<file path="config.mk">
export PLATFORM = asap7
export DESIGN_NAME = gbf_refill_ctrl
export DESIGN_NICKNAME = d
export VERILOG_FILES = /design/src/rtl/gbf_pkg.sv /design/src/rtl/rr_arb4.sv /design/src/rtl/gbf_refill_ctrl.sv
export SDC_FILE = /design/constraint.sdc
export NUM_CORES = 1
export LEC_CHECK = 0
export BUFFER_PORTS_ARGS = -buffer_cell BUFx2_ASAP7_75t_R
export CAP_MARGIN = 20
export CORE_UTILIZATION = 51
export CORNER = BC
export CTS_CLUSTER_SIZE = 40
export DETAILED_ROUTE_END_ITERATION = 8
export GPL_ROUTABILITY_DRIVEN = 0
export GPL_TIMING_DRIVEN = 0
export PLACE_DENSITY = 0.82
export SKIP_LAST_GASP = 1
export SYNTH_ARGS = -nofsm -noshare
export SYNTH_HDL_FRONTEND = slang
export SYNTH_SLANG_ARGS = --single-unit
</file>
<file path="constraint.sdc">
# times in ps, capacitances in fF
create_clock -name clk -period 190 [get_ports clk]
set_input_delay 28.5 -clock clk [delete_from_list [all_inputs] [get_ports clk]]
set_output_delay 28.5 -clock clk [all_outputs]
set_load 3 [all_outputs]
</file>
<file path="src/rtl/gbf_pkg.sv">
// Shared constants for the global-buffer refill sequencer: buffer indices and
// the controller state encoding.
package gbf_pkg;
  localparam int NUM_BUF = 4;

  localparam logic [1:0] ACTV1 = 2'd0;
  localparam logic [1:0] ACTV2 = 2'd1;
  localparam logic [1:0] WGT1  = 2'd2;
  localparam logic [1:0] WGT2  = 2'd3;

  typedef enum logic [2:0] {IDLE, REQ, FILL, DONE, FIN} state_e;
endpackage

</file>
<file path="src/rtl/rr_arb4.sv">
// 4-way round-robin arbiter: grants the first set request at or above ptr,
// wrapping past bit 3 back to bit 0. Purely combinational.
module rr_arb4 import gbf_pkg::*; (
  input  logic [NUM_BUF-1:0] req,
  input  logic [1:0]         ptr,
  output logic [NUM_BUF-1:0] grant,
  output logic [1:0]         grant_idx,
  output logic               any
);
  always_comb begin
    grant     = '0;
    grant_idx = '0;
    any       = 1'b0;
    for (int k = 0; k < NUM_BUF; k++) begin
      if (!any && req[ptr + 2'(k)]) begin
        any                    = 1'b1;
        grant_idx              = ptr + 2'(k);
        grant[ptr + 2'(k)]     = 1'b1;
      end
    end
  end
endmodule

</file>
<file path="src/rtl/gbf_refill_ctrl.sv">
// Refill sequencer for the four global buffers: arbitrates need_data rises,
// requests a fill stream, writes FILL_LINES words through port a, flags ready.
module gbf_refill_ctrl import gbf_pkg::*; #(
  parameter int GBF_DATA_BITWIDTH = 256,
  parameter int GBF_ADDR_BITWIDTH = 5,
  parameter int FILL_LINES        = 32
) (
  input  logic                         clk,
  input  logic                         reset,
  input  logic [NUM_BUF-1:0]           need_data,
  input  logic                         finish_req,
  output logic                         req_valid,
  output logic [1:0]                   req_buf,
  input  logic                         req_ack,
  input  logic                         src_valid,
  input  logic [GBF_DATA_BITWIDTH-1:0] src_data,
  output logic                         src_ready,
  output logic [NUM_BUF-1:0]           gbf_en,
  output logic [NUM_BUF-1:0]           gbf_we,
  output logic [GBF_ADDR_BITWIDTH-1:0] gbf_addr,
  output logic [GBF_DATA_BITWIDTH-1:0] gbf_w_data,
  output logic [NUM_BUF-1:0]           buf_ready,
  output logic                         gbf_actv_data_avail,
  output logic                         gbf_wgt_data_avail,
  output logic                         finish
);
  // One extra count bit so FILL_LINES == 2^ADDR still has a distinct last value.
  localparam int              CW   = GBF_ADDR_BITWIDTH + 1;
  localparam logic [CW-1:0]   LAST = CW'(FILL_LINES - 1);

  state_e               r_state;
  logic [NUM_BUF-1:0]   r_pend;
  logic [NUM_BUF-1:0]   r_nd_q;
  logic [1:0]           r_ptr;
  logic [1:0]           r_g;
  logic [CW-1:0]        r_cnt;

  logic [NUM_BUF-1:0]   w_grant;
  logic [1:0]           w_gidx;
  logic                 w_any;
  logic                 w_take;
  logic [NUM_BUF-1:0]   w_clr;
  logic [NUM_BUF-1:0]   w_rise;

  rr_arb4 u_arb (
    .req       (r_pend),
    .ptr       (r_ptr),
    .grant     (w_grant),
    .grant_idx (w_gidx),
    .any       (w_any)
  );

  // A rise in the grant cycle survives the clear, so the buffer is refilled later.
  assign w_rise = need_data & ~r_nd_q;
  assign w_take = (r_state == IDLE) && !finish_req && w_any;
  assign w_clr  = w_take ? w_grant : '0;

  assign gbf_en              = gbf_we;
  assign gbf_actv_data_avail = buf_ready[ACTV1] | buf_ready[ACTV2];
  assign gbf_wgt_data_avail  = buf_ready[WGT1]  | buf_ready[WGT2];

  always_ff @(posedge clk or negedge reset) begin
    if (!reset) begin
      r_state    <= IDLE;
      r_pend     <= '0;
      r_nd_q     <= '0;
      r_ptr      <= '0;
      r_g        <= '0;
      r_cnt      <= '0;
      req_valid  <= 1'b0;
      req_buf    <= '0;
      src_ready  <= 1'b0;
      gbf_we     <= '0;
      gbf_addr   <= '0;
      gbf_w_data <= '0;
      buf_ready  <= '0;
      finish     <= 1'b0;
    end else begin
      r_nd_q <= need_data;
      r_pend <= (r_pend & ~w_clr) | w_rise;
      gbf_we <= '0;
      case (r_state)
        IDLE: begin
          if (finish_req) begin
            finish  <= 1'b1;
            r_state <= FIN;
          end else if (w_any) begin
            r_g       <= w_gidx;
            r_ptr     <= w_gidx + 2'd1;
            buf_ready <= buf_ready & ~w_grant;
            req_valid <= 1'b1;
            req_buf   <= w_gidx;
            r_state   <= REQ;
          end
        end
        REQ: begin
          if (req_ack) begin
            req_valid <= 1'b0;
            src_ready <= 1'b1;
            r_cnt     <= '0;
            r_state   <= FILL;
          end
        end
        FILL: begin
          if (src_valid) begin
            gbf_we     <= NUM_BUF'(1) << r_g;
            gbf_addr   <= r_cnt[GBF_ADDR_BITWIDTH-1:0];
            gbf_w_data <= src_data;
            r_cnt      <= r_cnt + 1'b1;
            if (r_cnt == LAST) begin
              src_ready <= 1'b0;
              r_state   <= DONE;
            end
          end
        end
        DONE: begin
          // Last write is on the port this cycle; ready follows one cycle later.
          buf_ready <= buf_ready | (NUM_BUF'(1) << r_g);
          r_state   <= IDLE;
        end
        FIN:     ;
        default: r_state <= IDLE;
      endcase
    end
  end
endmodule

</file>
==> results of run 1 <==
## registers in the layout, summed over array words and instances (netlist names), 3 cells and up
signal and cells:
gbf_en 4, r_state 3, gbf_addr 5, r_nd_q 4, r_pend 4, buf_ready 4, gbf_w_data 256, r_cnt 6
## cells by family after synthesis
group                  Yosys count  synth area share (%)
AO/OA/AOI/OAI                  309                  15.0
buffers and inverters          390                  11.5
flip-flops                     293                  58.9
other                            1                0.0232
AND/OR/NAND/NOR                313                  14.6
## timing repair
action | CTS | global route
setup buffers | 7 | 3
endpoints found under the setup margin | 226 | 260
hold buffers | 471 | 210
cloned | 1 | 4
gates resized for setup | 35 | 47
pin swaps | 1 | 2
endpoints found under the hold margin | 386 | 156
## cell usage after synthesis (all sizes together)
| library cell | count |
|---|---|
| DFFASRHQN | 293 |
| INV | 292 |
| AO21 | 265 |
| AND3 | 263 |
| BUF | 98 |
| OA21 | 21 |
| NAND2 | 14 |
| OR3 | 10 |
| AND2 | 8 |
| OAI21 | 8 |
| OR2 | 8 |
| AND4 | 6 |
| AOI21 | 5 |
| AO221 | 4 |
| NOR2 | 3 |
| OA211 | 3 |
| AO22 | 1 |
| AO32 | 1 |
| AOI22 | 1 |
| OR4 | 1 |
| TIEHI | 1 |
## power by group
group	internal (mW)	total, mW	switching (mW)
Sequential	1.29	1.29	0.000627
Combinational	0.335	0.620	0.285
Clock	1.15	2.02	0.869
## stage by stage
step	TNS (ps)	cells	util, %
6_report	-735	3039	85.2
5_1_grt	-1332	3039	85.2
4_1_cts	-180	2822	80.3
3_5_place_dp	-693	2284	67.9
3_3_place_gp	-56574	2281	67.7
2_1_floorplan	0	1598	-
## tightest hold or removal path, cell delays in order
cell	delay, ps
BUFx2	10
BUFx2	12
BUFx2	13
BUFx6f	14
BUFx16f	17
## worst max path at each step
stage / end / depth (start not counted) / from / slack, ps
2_1_floorplan: gbf_w_data[86] / 8 / r_state[1] / 9
3_3_place_gp: gbf_w_data[39] / 1 / reset / -224
3_5_place_dp: gbf_w_data[43] / 8 / r_state[1] / -7
4_1_cts: gbf_w_data[141] / 7 / r_state[2] / -4
5_1_grt: gbf_w_data[250] / 8 / r_state[1] / -11
6_report: gbf_w_data[3] / 8 / r_state[1] / -10
## per-layer routing
layer  vias to the layer above  track usage (%)
M1                        7006                -
M5                           4             6.97
M2                       10763             34.2
M4                         597             5.97
M6                           0                0
M7                           -                0
M3                        3105             35.6
## final cells by class
| type | count | area [sq um] |
|---|---|---|
| timing repair buffer | 1242 | 91.8 |
| buffer | 98 | 11.5 |
| multi-input combinational | 622 | 55.9 |
| sequential | 293 | 111 |
| fill | 1009 | 53.6 |
| clock buffer | 57 | 8.70 |
| clock inverter | 2 | 0.146 |
| tap | 140 | 4.08 |
| tie | 293 | 12.8 |
| inverter | 292 | 12.8 |
## cell usage in the layout (no fill, tap or decap), types with 6 or more instances in the layout
cell | Yosys | final
AO21x1 | 255 | 255
OR3x1 | 10 | 10
BUFx8 | 0 | 40
DFFASRHQNx1 | 293 | 293
NAND2x1 | 13 | 13
BUFx3 | 20 | 14
BUFx4f | 28 | 17
OR2x2 | 8 | 8
BUFx6f | 4 | 38
OAI21x1 | 8 | 8
OA21x2 | 21 | 21
AND3x1 | 263 | 262
AND2x2 | 8 | 8
BUFx2 | 46 | 1272
AO21x2 | 10 | 10
INVx1 | 291 | 291
BUFx12f | 0 | 6
AND4x1 | 6 | 6
TIEHIx1 | 1 | 293
==> run summary, run 1 <==
Failing checks - setup timing
Seq cells post-synth - 293
Wire length of the first global-routing pass - 9680 microns
Root buf cell - BUFx4
Via count - 21475
Tcrit/Tclk final - 105%
CP max FO - 10
R2R depth - 8
Launching point of the worst reg2reg path - r_state[1]
Initial Utilization - 52.1%
Crit-path max cell delay - 42 ps
IO Pins - 545
Top Metal Used - M6
CTS clk-pin slew, worst paths - 13 ps
Placed instance area - 246 sq um
Die W - 21.2 microns
Final Power - 3.93 mW
Clock Path Buffers - 3
Gr usage total - 16.8%
Layout area overhead - 63.6%
Synth area leader - DFFASRHQNx1
Syn Area/Cell - 0.144 sq um
Sequential share of the synthesized area - 58.9%
Main area contributors after synthesis - DFFASRHQNx1 (59%), AND3x1 (12%), AO21x1 (12%)
DR WL M3 - 4070 microns
Hold_ws - 2.88 ps
1st-pass router iterations - 6
FF-to-FF setup slack - -10 ps
Via density - 7.07
Hold Violations, Final - 0
Critical path class - flip-flop to flip-flop
Cells after Synth - 1306
Iter 0 DRT Violations - 499
Arr. time, crit path - 256 ps
Layout cell share with drive strength beyond 1 - 50.1%
Die Span Y - 21.2 microns
Residual DRC - 0
Req. time, crit path - 246 ps
Max Freq - 5010 MHz
M4 WL - 1440 microns
HP Class - input port to asynchronous set/reset pin
Minimum clock period - 200 ps
P_leak - 177 nW
Num CTS Buffers - 34
Critical path buffers and inverters - 5
Clock Latency Late Sink - 72 ps
Grt ovf - 0
Cell area power density - 12700 nW/um^2
Mapped Area - 189 sq um
Slew margin rel. - 17.0%
PnR worst setup slack - -9.66 ps
Final net count - 3141
Antenna-violating nets left - 0
Worst-margin pin slew - 266 ps
Top cell type's share of synthesized area - 58.9%
CP startpoint kind - flip-flop
Ys Warns - 1
Routed wire length - 8000 microns
Die area - 451 sq um
DP HPWL - 4090 microns
Clock Skews - 4.42 ps
Cell family with most CP delay - buffers and inverters
Worst R2R End - gbf_w_data[3]
Synth unique cells - 27
Max-slew violation count - 0
Final setup viols - 231
Std-Cell Core Area - 362 sq um
Status - finished with violations
WL/cell - 2.63 microns
CP endpoint kind - flip-flop
Largest net degree at the start of global routing - 98
Largest vdd supply drop - 5.56 mV
IO buf count - 543
Max-cap violations - 0
Vias in the first global route - 17782
Most used cell, CP - BUFx6f
Clock sink total - 293
Wl on M2 - 1830 microns
CP max stage cell - DFFASRHQNx1
CTS tree - done
Design Area, Final - 309 sq um
Unrepaired setup endpoints after global routing - true
Dpl ws - -7.41 ps
Max H-tree Level - 2
# diodes - 0
Crit path cell chain - BUFx6f, INVx2, AND3x2, BUFx3, BUFx12f, BUFx6f, AND3x1, AO21x1
Row cnt - 70
(Power assumes the default switching activity.)
==> run 2, diff against run 1 <==
--- a/config.mk
+++ b/config.mk
@@ -7,6 +7,7 @@
 export LEC_CHECK = 0
 export BUFFER_PORTS_ARGS = -buffer_cell BUFx2_ASAP7_75t_R
 export CAP_MARGIN = 20
+export CORE_MARGIN = 2
 export CORE_UTILIZATION = 51
 export CORNER = BC
 export CTS_CLUSTER_SIZE = 40
==> run 2 against run 1 <==
The run still ends with setup timing unresolved. Via count is 2.7% lower. Die area is 20% higher. Sequential power is essentially flat. Final cell count is 3.6% lower. Count of clock-buffer cells in the layout rose by 1. Hold slack worse by 1.1 ps. Critical path type unchanged. Largest power group unchanged.
==> run summary, run 2 (synthesis gave the netlist of run 1 again) <==
Design Area, Final - 301 sq um (was 309 sq um)
Residual DRC - 0 (unchanged)
Clock Skews - 3.71 ps (was 4.42 ps)
FF-to-FF setup slack - -2 ps (was -10 ps)
Req. time, crit path - 246 ps (about the same)
Die W - 23.2 microns (was 21.2 microns)
CTS tree - done (unchanged)
Unrepaired setup endpoints after global routing - true (unchanged)
Die Span Y - 23.2 microns (was 21.2 microns)
CP max stage cell - DFFASRHQNx1 (unchanged)
Critical path buffers and inverters - 2 (was 5)
CP startpoint kind - flip-flop (unchanged)
# diodes - 0 (unchanged)
CP max FO - 6 (was 10)
Final setup viols - 11 (was 231)
P_leak - 170 nW (was 177 nW)
Antenna-violating nets left - 0 (unchanged)
Largest regs - gbf_w_data x256, r_cnt x6, gbf_addr x5 (unchanged)
HP Class - input port to flip-flop (was input port to asynchronous set/reset pin)
Max H-tree Level - 2 (unchanged)
Crit path cell chain - BUFx6f, BUFx3, AND4x1, AND2x2, OA211x2, OR2x2 (was BUFx6f, INVx2, AND3x2, BUFx3, BUFx12f, BUFx6f, AND3x1, AO21x1)
Final Power - 3.92 mW (was 3.93 mW)
TNS Setup - -6.47 ps (was -735 ps)
Layout area overhead - 59.2% (was 63.6%)
CP endpoint kind - flip-flop (unchanged)
Cell area power density - 13000 nW/um^2 (was 12700 nW/um^2)
Number of flip-flops in the largest register - 256 (unchanged)
Slew margin rel. - 30.5% (was 17.0%)
Die area - 540 sq um (was 451 sq um)
Critical path class - flip-flop to flip-flop (unchanged)
Layout cell share with drive strength beyond 1 - 48.1% (was 50.1%)
WL/cell - 2.81 microns (was 2.63 microns)
Largest vdd supply drop - 5.82 mV (was 5.56 mV)
1st-pass router iterations - 4 (was 6)
Status - finished with violations (unchanged)
Arr. time, crit path - 248 ps (was 256 ps)
Most frequent cells in the layout - BUFx2 (1160), DFFASRHQNx1 (293), TIEHIx1 (293), INVx1 (290), AND3x1 (263) (was BUFx2 (1272), DFFASRHQNx1 (293), TIEHIx1 (293), INVx1 (291), AND3x1 (262))
Vias in the first global route - 17861 (was 17782)
Core Util, Final - 82.9% (was 85.2%)
Routed wire length - 8230 microns (was 8000 microns)
Clock sink total - 293 (unchanged)
Worst R2R End - r_ptr[1] (was gbf_w_data[3])
Launching point of the worst reg2reg path - r_state[2] (was r_state[1])
Grt ovf - 0 (unchanged)
IO Pins - 545 (unchanged)
Via count - 20901 (was 21475)
Largest net degree at the start of global routing - 98 (unchanged)
Tcrit/Tclk final - 101% (was 105%)
Row cnt - 70 (unchanged)
CTS clk-pin slew, worst paths - 13 ps (about the same)
Largest reg by FF count - gbf_w_data (unchanged)
DP HPWL - 4690 microns (was 4090 microns)
Gr usage total - 15.6% (was 16.8%)
Clock Latency Late Sink - 70 ps (was 72 ps)
Minimum clock period - 192 ps (was 200 ps)
Via density - 7.14 (was 7.07)
Max Freq - 5200 MHz (was 5010 MHz)
Critical Path Start - r_state[2] (was r_state[1])
Clock Path Buffers - 3 (unchanged)
Placed instance area - 246 sq um (about the same)
Max-slew violation count - 0 (unchanged)
Iter 0 DRT Violations - 871 (was 499)
Initial Utilization - 52.1% (unchanged)
Root buf cell - BUFx4 (unchanged)
Crit path to - r_ptr[1] (was gbf_w_data[3])
Cell family with most CP delay - simple AND/OR/NAND/NOR gates (was buffers and inverters)
PnR worst setup slack - -2.33 ps (was -9.66 ps)
Worst-margin pin slew - 222 ps (was 266 ps)
Hold Crit Depth - 5
Dpl ws - -8.61 ps (was -7.41 ps)
Std-Cell Core Area - 362 sq um (unchanged)
Worst Min Path Start - src_data[87]
Max-cap violations - 0 (unchanged)
Failing checks - setup timing (unchanged)
FILL cells - 1093 (was 1009)
Final net count - 3032 (was 3141)
Num CTS Buffers - 35 (was 34)
Wire length of the first global-routing pass - 10500 microns (was 9680 microns)
IO buf count - 543 (unchanged)
Crit-path max cell delay - 42 ps (about the same)
Hold Violations, Final - 0 (unchanged)
R2R depth - 6 (was 8)
CP Depth - 6 (was 8)
Commonest non-fill, non-tap cell in the layout - BUFx2 (unchanged)
-- run 2: cell types whose count changed in the layout (fill, tap and decap cells not counted), sizes merged --
cell and delta:
BUF -109, INV -2, CKINVDC +1
-- run 2: how the worst min path moves through the flow --
stage,end
2_1_floorplan,buf_ready[0]
3_3_place_gp,r_nd_q[3]
3_5_place_dp,r_nd_q[3]
4_1_cts,gbf_w_data[34]
5_1_grt,gbf_w_data[87]
6_report,gbf_w_data[87]
-- run 2: repair_timing --
| action | 4_1_cts | 5_1_grt |
|---|---|---|
| pin swaps | 1 | 3 |
| hold endpoints to repair | 372 | 66 |
| setup buffers | 7 | 7 |
| setup endpoints to repair | 226 | 249 |
| gates resized for setup | 24 | 35 |
| cloned | 0 | 3 |
| hold buffers | 471 | 100 |
-- run 2: power by group --
group | internal [mW] | switching [mW]
logic | 0.305 | 0.271
registers | 1.29 | 0.000622
clock network | 1.18 | 0.867
total | 2.78 | 1.14
-- run 2: layout make-up --
| class | instances | area [sq um] | share of cell area [%] |
|---|---|---|---|
| Buffer | 96 | 10.5 | 3.49 |
| Clock buffer | 58 | 8.89 | 2.96 |
| Clock inverter | 1 | 0.350 | 0.116 |
| Inverter | 292 | 12.8 | 4.26 |
| Multi-Input combinational cell | 622 | 55.9 | 18.6 |
| Sequential cell | 293 | 111 | 37.0 |
| Tap cell | 140 | 4.08 | 1.36 |
| Tie cell | 293 | 12.8 | 4.26 |
| Timing Repair Buffer | 1134 | 84.2 | 28.0 |
-- run 2: through the flow --
| stage | hold WS [ps] | instances |
|---|---|---|
| detailed placement | 30.8 | 2284 |
| floorplan | 11.6 | 1598 |
| global placement | 30.8 | 2281 |
| CTS | -21.7 | 2821 |
| finish | 1.77 | 2929 |
| global route | -0.873 | 2929 |
-- run 2: tightest hold or removal path, cell delays in order --
cell and delay [ps]:
BUFx2 11, BUFx2 12, BUFx2 12, AND3x1 11, AO21x1 12
-- run 2: routing by layer --
layer,global-route usage [%],share of wire (%),routed length [microns]
M6,0,0.036,3
M4,7.13,19,1530
M2,29.0,23,1920
M7,0,0.073,6
M5,7.48,9.2,754
M3,33.1,49,4020
==> run 3, diff against run 2 <==
--- a/config.mk
+++ b/config.mk
@@ -5,6 +5,7 @@
 export SDC_FILE = /design/constraint.sdc
 export NUM_CORES = 1
 export LEC_CHECK = 0
+export ABC_AREA = 0
 export BUFFER_PORTS_ARGS = -buffer_cell BUFx2_ASAP7_75t_R
 export CAP_MARGIN = 20
 export CORE_MARGIN = 2
==> constraint.sdc (replaced) <==
# times in ps, capacitances in fF
create_clock -name clk -period 190 [get_ports clk]
set_input_delay 19 -clock clk [delete_from_list [all_inputs] [get_ports clk]]
set_output_delay 19 -clock clk [all_outputs]
set_load 3 [all_outputs]
==> run 3 against run 2 <==
The flow still finishes with violations (setup timing). Sequential share of layout area down 2.3 points. Count of clock-buffer cells in the layout unchanged. Flip-flop and latch count unchanged. Hold slack better by 1.5 ps. Final cell count is 8.3% higher. Non-clock buffer count is 243 higher. Critical path depth rose by 1. Design area grew 6.7%. Register-to-register slack got worse by 2 ps.
==> run summary, run 3 (synthesis gave the netlist of run 1 again) <==
DR WL M3 - 4660 microns (was 4020 microns)
CP startpoint kind - flip-flop (unchanged)
Grt ovf - 0 (unchanged)
CP endpoint kind - flip-flop (unchanged)
Hold_ws - 3.27 ps (was 1.77 ps)
HP Class - input port to asynchronous set/reset pin (was input port to flip-flop)
Die area - 540 sq um (unchanged)
WL/cell - 3.06 microns (was 2.81 microns)
Max-cap violations - 0 (unchanged)
DP HPWL - 4690 microns (unchanged)
Routed wire length - 9690 microns (was 8230 microns)
IO Pins - 545 (unchanged)
Commonest non-fill, non-tap cell in the layout - BUFx2 (unchanged)
Die Span Y - 23.2 microns (unchanged)
# diodes - 0 (unchanged)
Final setup viols - 26 (was 11)
Via count - 23352 (was 20901)
Root buf cell - BUFx4 (unchanged)
Die W - 23.2 microns (unchanged)
Final Non-Filler Cells - 3172 (was 2929)
IO buf count - 543 (unchanged)
CTS tree - done (unchanged)
Max H-tree Level - 2 (unchanged)
Critical path class - flip-flop to flip-flop (unchanged)
M4 WL - 1930 microns (was 1530 microns)
Clock Latency Late Sink - 72 ps (was 70 ps)
Clock Skews - 5.63 ps (was 3.71 ps)
Max Freq - 5140 MHz (was 5200 MHz)
Most frequent cells in the layout - BUFx2 (1392), DFFASRHQNx1 (293), TIEHIx1 (293), INVx1 (290), AND3x1 (263) (was BUFx2 (1160), DFFASRHQNx1 (293), TIEHIx1 (293), INVx1 (290), AND3x1 (263))
Iter 0 DRT Violations - 732 (was 871)
Num CTS Buffers - 35 (unchanged)
Arr. time, crit path - 251 ps (was 248 ps)
Top Metal Used - M6 (was M7)
Layout area overhead - 69.8% (was 59.2%)
Row cnt - 70 (unchanged)
Vias in the first global route - 17768 (was 17861)
FILL cells - 894 (was 1093)
Largest vdd supply drop - 6.10 mV (was 5.82 mV)
Hold Violations, Final - 0 (unchanged)
PnR worst setup slack - -4.57 ps (was -2.33 ps)
Req. time, crit path - 246 ps (about the same)
Largest reg by FF count - gbf_w_data (unchanged)
Wl on M2 - 2080 microns (was 1920 microns)
Antenna-violating nets left - 0 (unchanged)
Placed instance count - 2284 (unchanged)
Largest regs - gbf_w_data x256, r_cnt x6, gbf_addr x5 (unchanged)
Final net count - 3275 (was 3032)
Cell area power density - 12700 nW/um^2 (was 13000 nW/um^2)
Via density - 7.36 (was 7.14)
Minimum clock period - 195 ps (was 192 ps)
P_leak - 188 nW (was 170 nW)
Max-slew violation count - 0 (unchanged)
Number of flip-flops in the largest register - 256 (unchanged)
Design Area, Final - 321 sq um (was 301 sq um)
Clock sink total - 293 (unchanged)
Dpl ws - -8.61 ps (unchanged)
Unrepaired setup endpoints after global routing - true (unchanged)
Tcrit/Tclk final - 102% (was 101%)
Residual DRC - 0 (unchanged)
Placed instance area - 246 sq um (unchanged)
CTS clk-pin slew, worst paths - 13 ps (about the same)
Std-Cell Core Area - 362 sq um (unchanged)
Gr usage total - 15.5% (was 15.6%)
Wire length of the first global-routing pass - 10500 microns (about the same)
Largest net degree at the start of global routing - 98 (unchanged)
Failing checks - setup timing (unchanged)
1st-pass router iterations - 4 (unchanged)
Layout cell share with drive strength beyond 1 - 52.3% (was 48.1%)
Worst-margin pin slew - 227 ps (was 222 ps)
Slew margin rel. - 29.1% (was 30.5%)
Status - finished with violations (unchanged)
Initial Utilization - 52.1% (unchanged)
CP max FO - 13 (was 6)
Clock Path Buffers - 3 (unchanged)
## run 3: layer usage
metal | global-route usage (%) | vias up
M1 | - | 7273
M5 | 7.95 | 26
M6 | 0 | 0
M2 | 29.2 | 11338
M3 | 32.6 | 3919
M4 | 6.68 | 796
M7 | 0 | -
## run 3: timing repair
| action | in CTS | in global routing |
|---|---|---|
| setup endpoints to repair | 224 | 246 |
| hold buffers | 470 | 330 |
| pin swaps | 1 | 17 |
| setup buffers | 5 | 17 |
| hold endpoints to repair | 397 | 248 |
| cloned | 0 | 12 |
| resized for setup | 22 | 86 |
## run 3: stage by stage
| step | utilization, % | total power [mW] | setup TNS [ps] |
|---|---|---|---|
| 2_1_floorplan | - | 1.42 | 0 |
| 3_3_place_gp | 67.7 | 1.60 | -54020 |
| 3_5_place_dp | 68.0 | 1.61 | -692 |
| 4_1_cts | 80.3 | 3.79 | -13.1 |
| 5_1_grt | 88.5 | 4.11 | -317 |
| 6_report | 88.5 | 4.06 | -37.1 |
## run 3: path summary, 6_finish.rpt
path | from | endpoint | slack [ps] | depth (start not counted)
min reg2reg | gbf_addr[2] | gbf_addr[2] | 43 | 1
max in group asynchronous | reset | r_state[0] | 79 | 6
max reg2reg | r_state[1] | gbf_w_data[237] | -5 | 7
min in group clk | req_ack | r_state[0] | 5 | 6
min | reset | gbf_w_data[219] | 3 | 5
max | r_state[1] | gbf_w_data[237] | -5 | 7
## run 3: layout make-up
cell class / count / area, sq um / share of cell area [%]
inverters: 292 / 12.8 / 3.99
repair buffers: 1380 / 103 / 32.2
flip-flops and latches: 293 / 111 / 34.7
plain buffers: 93 / 11.6 / 3.61
well taps: 140 / 4.08 / 1.27
clock inverters: 1 / 0.350 / 0.109
clock buffers: 58 / 8.89 / 2.77
tie cells: 293 / 12.8 / 4.00
multi-input cells: 622 / 55.9 / 17.4
## run 3: power by group
group          switching, mW  total, mW  internal (mW)
Clock                  0.893       2.07           1.18
Sequential          0.000796       1.29           1.29
Combinational          0.317      0.696          0.379
Total                   1.21       4.06           2.85
## run 3: critical path, stage by stage (launching register included)
cell and delay, ps:
DFFASRHQNx1 48, INVx2 9, AND3x1 20, BUFx6f 16, BUFx10 21, BUFx6f 20
AND3x1 20, AO21x1 15
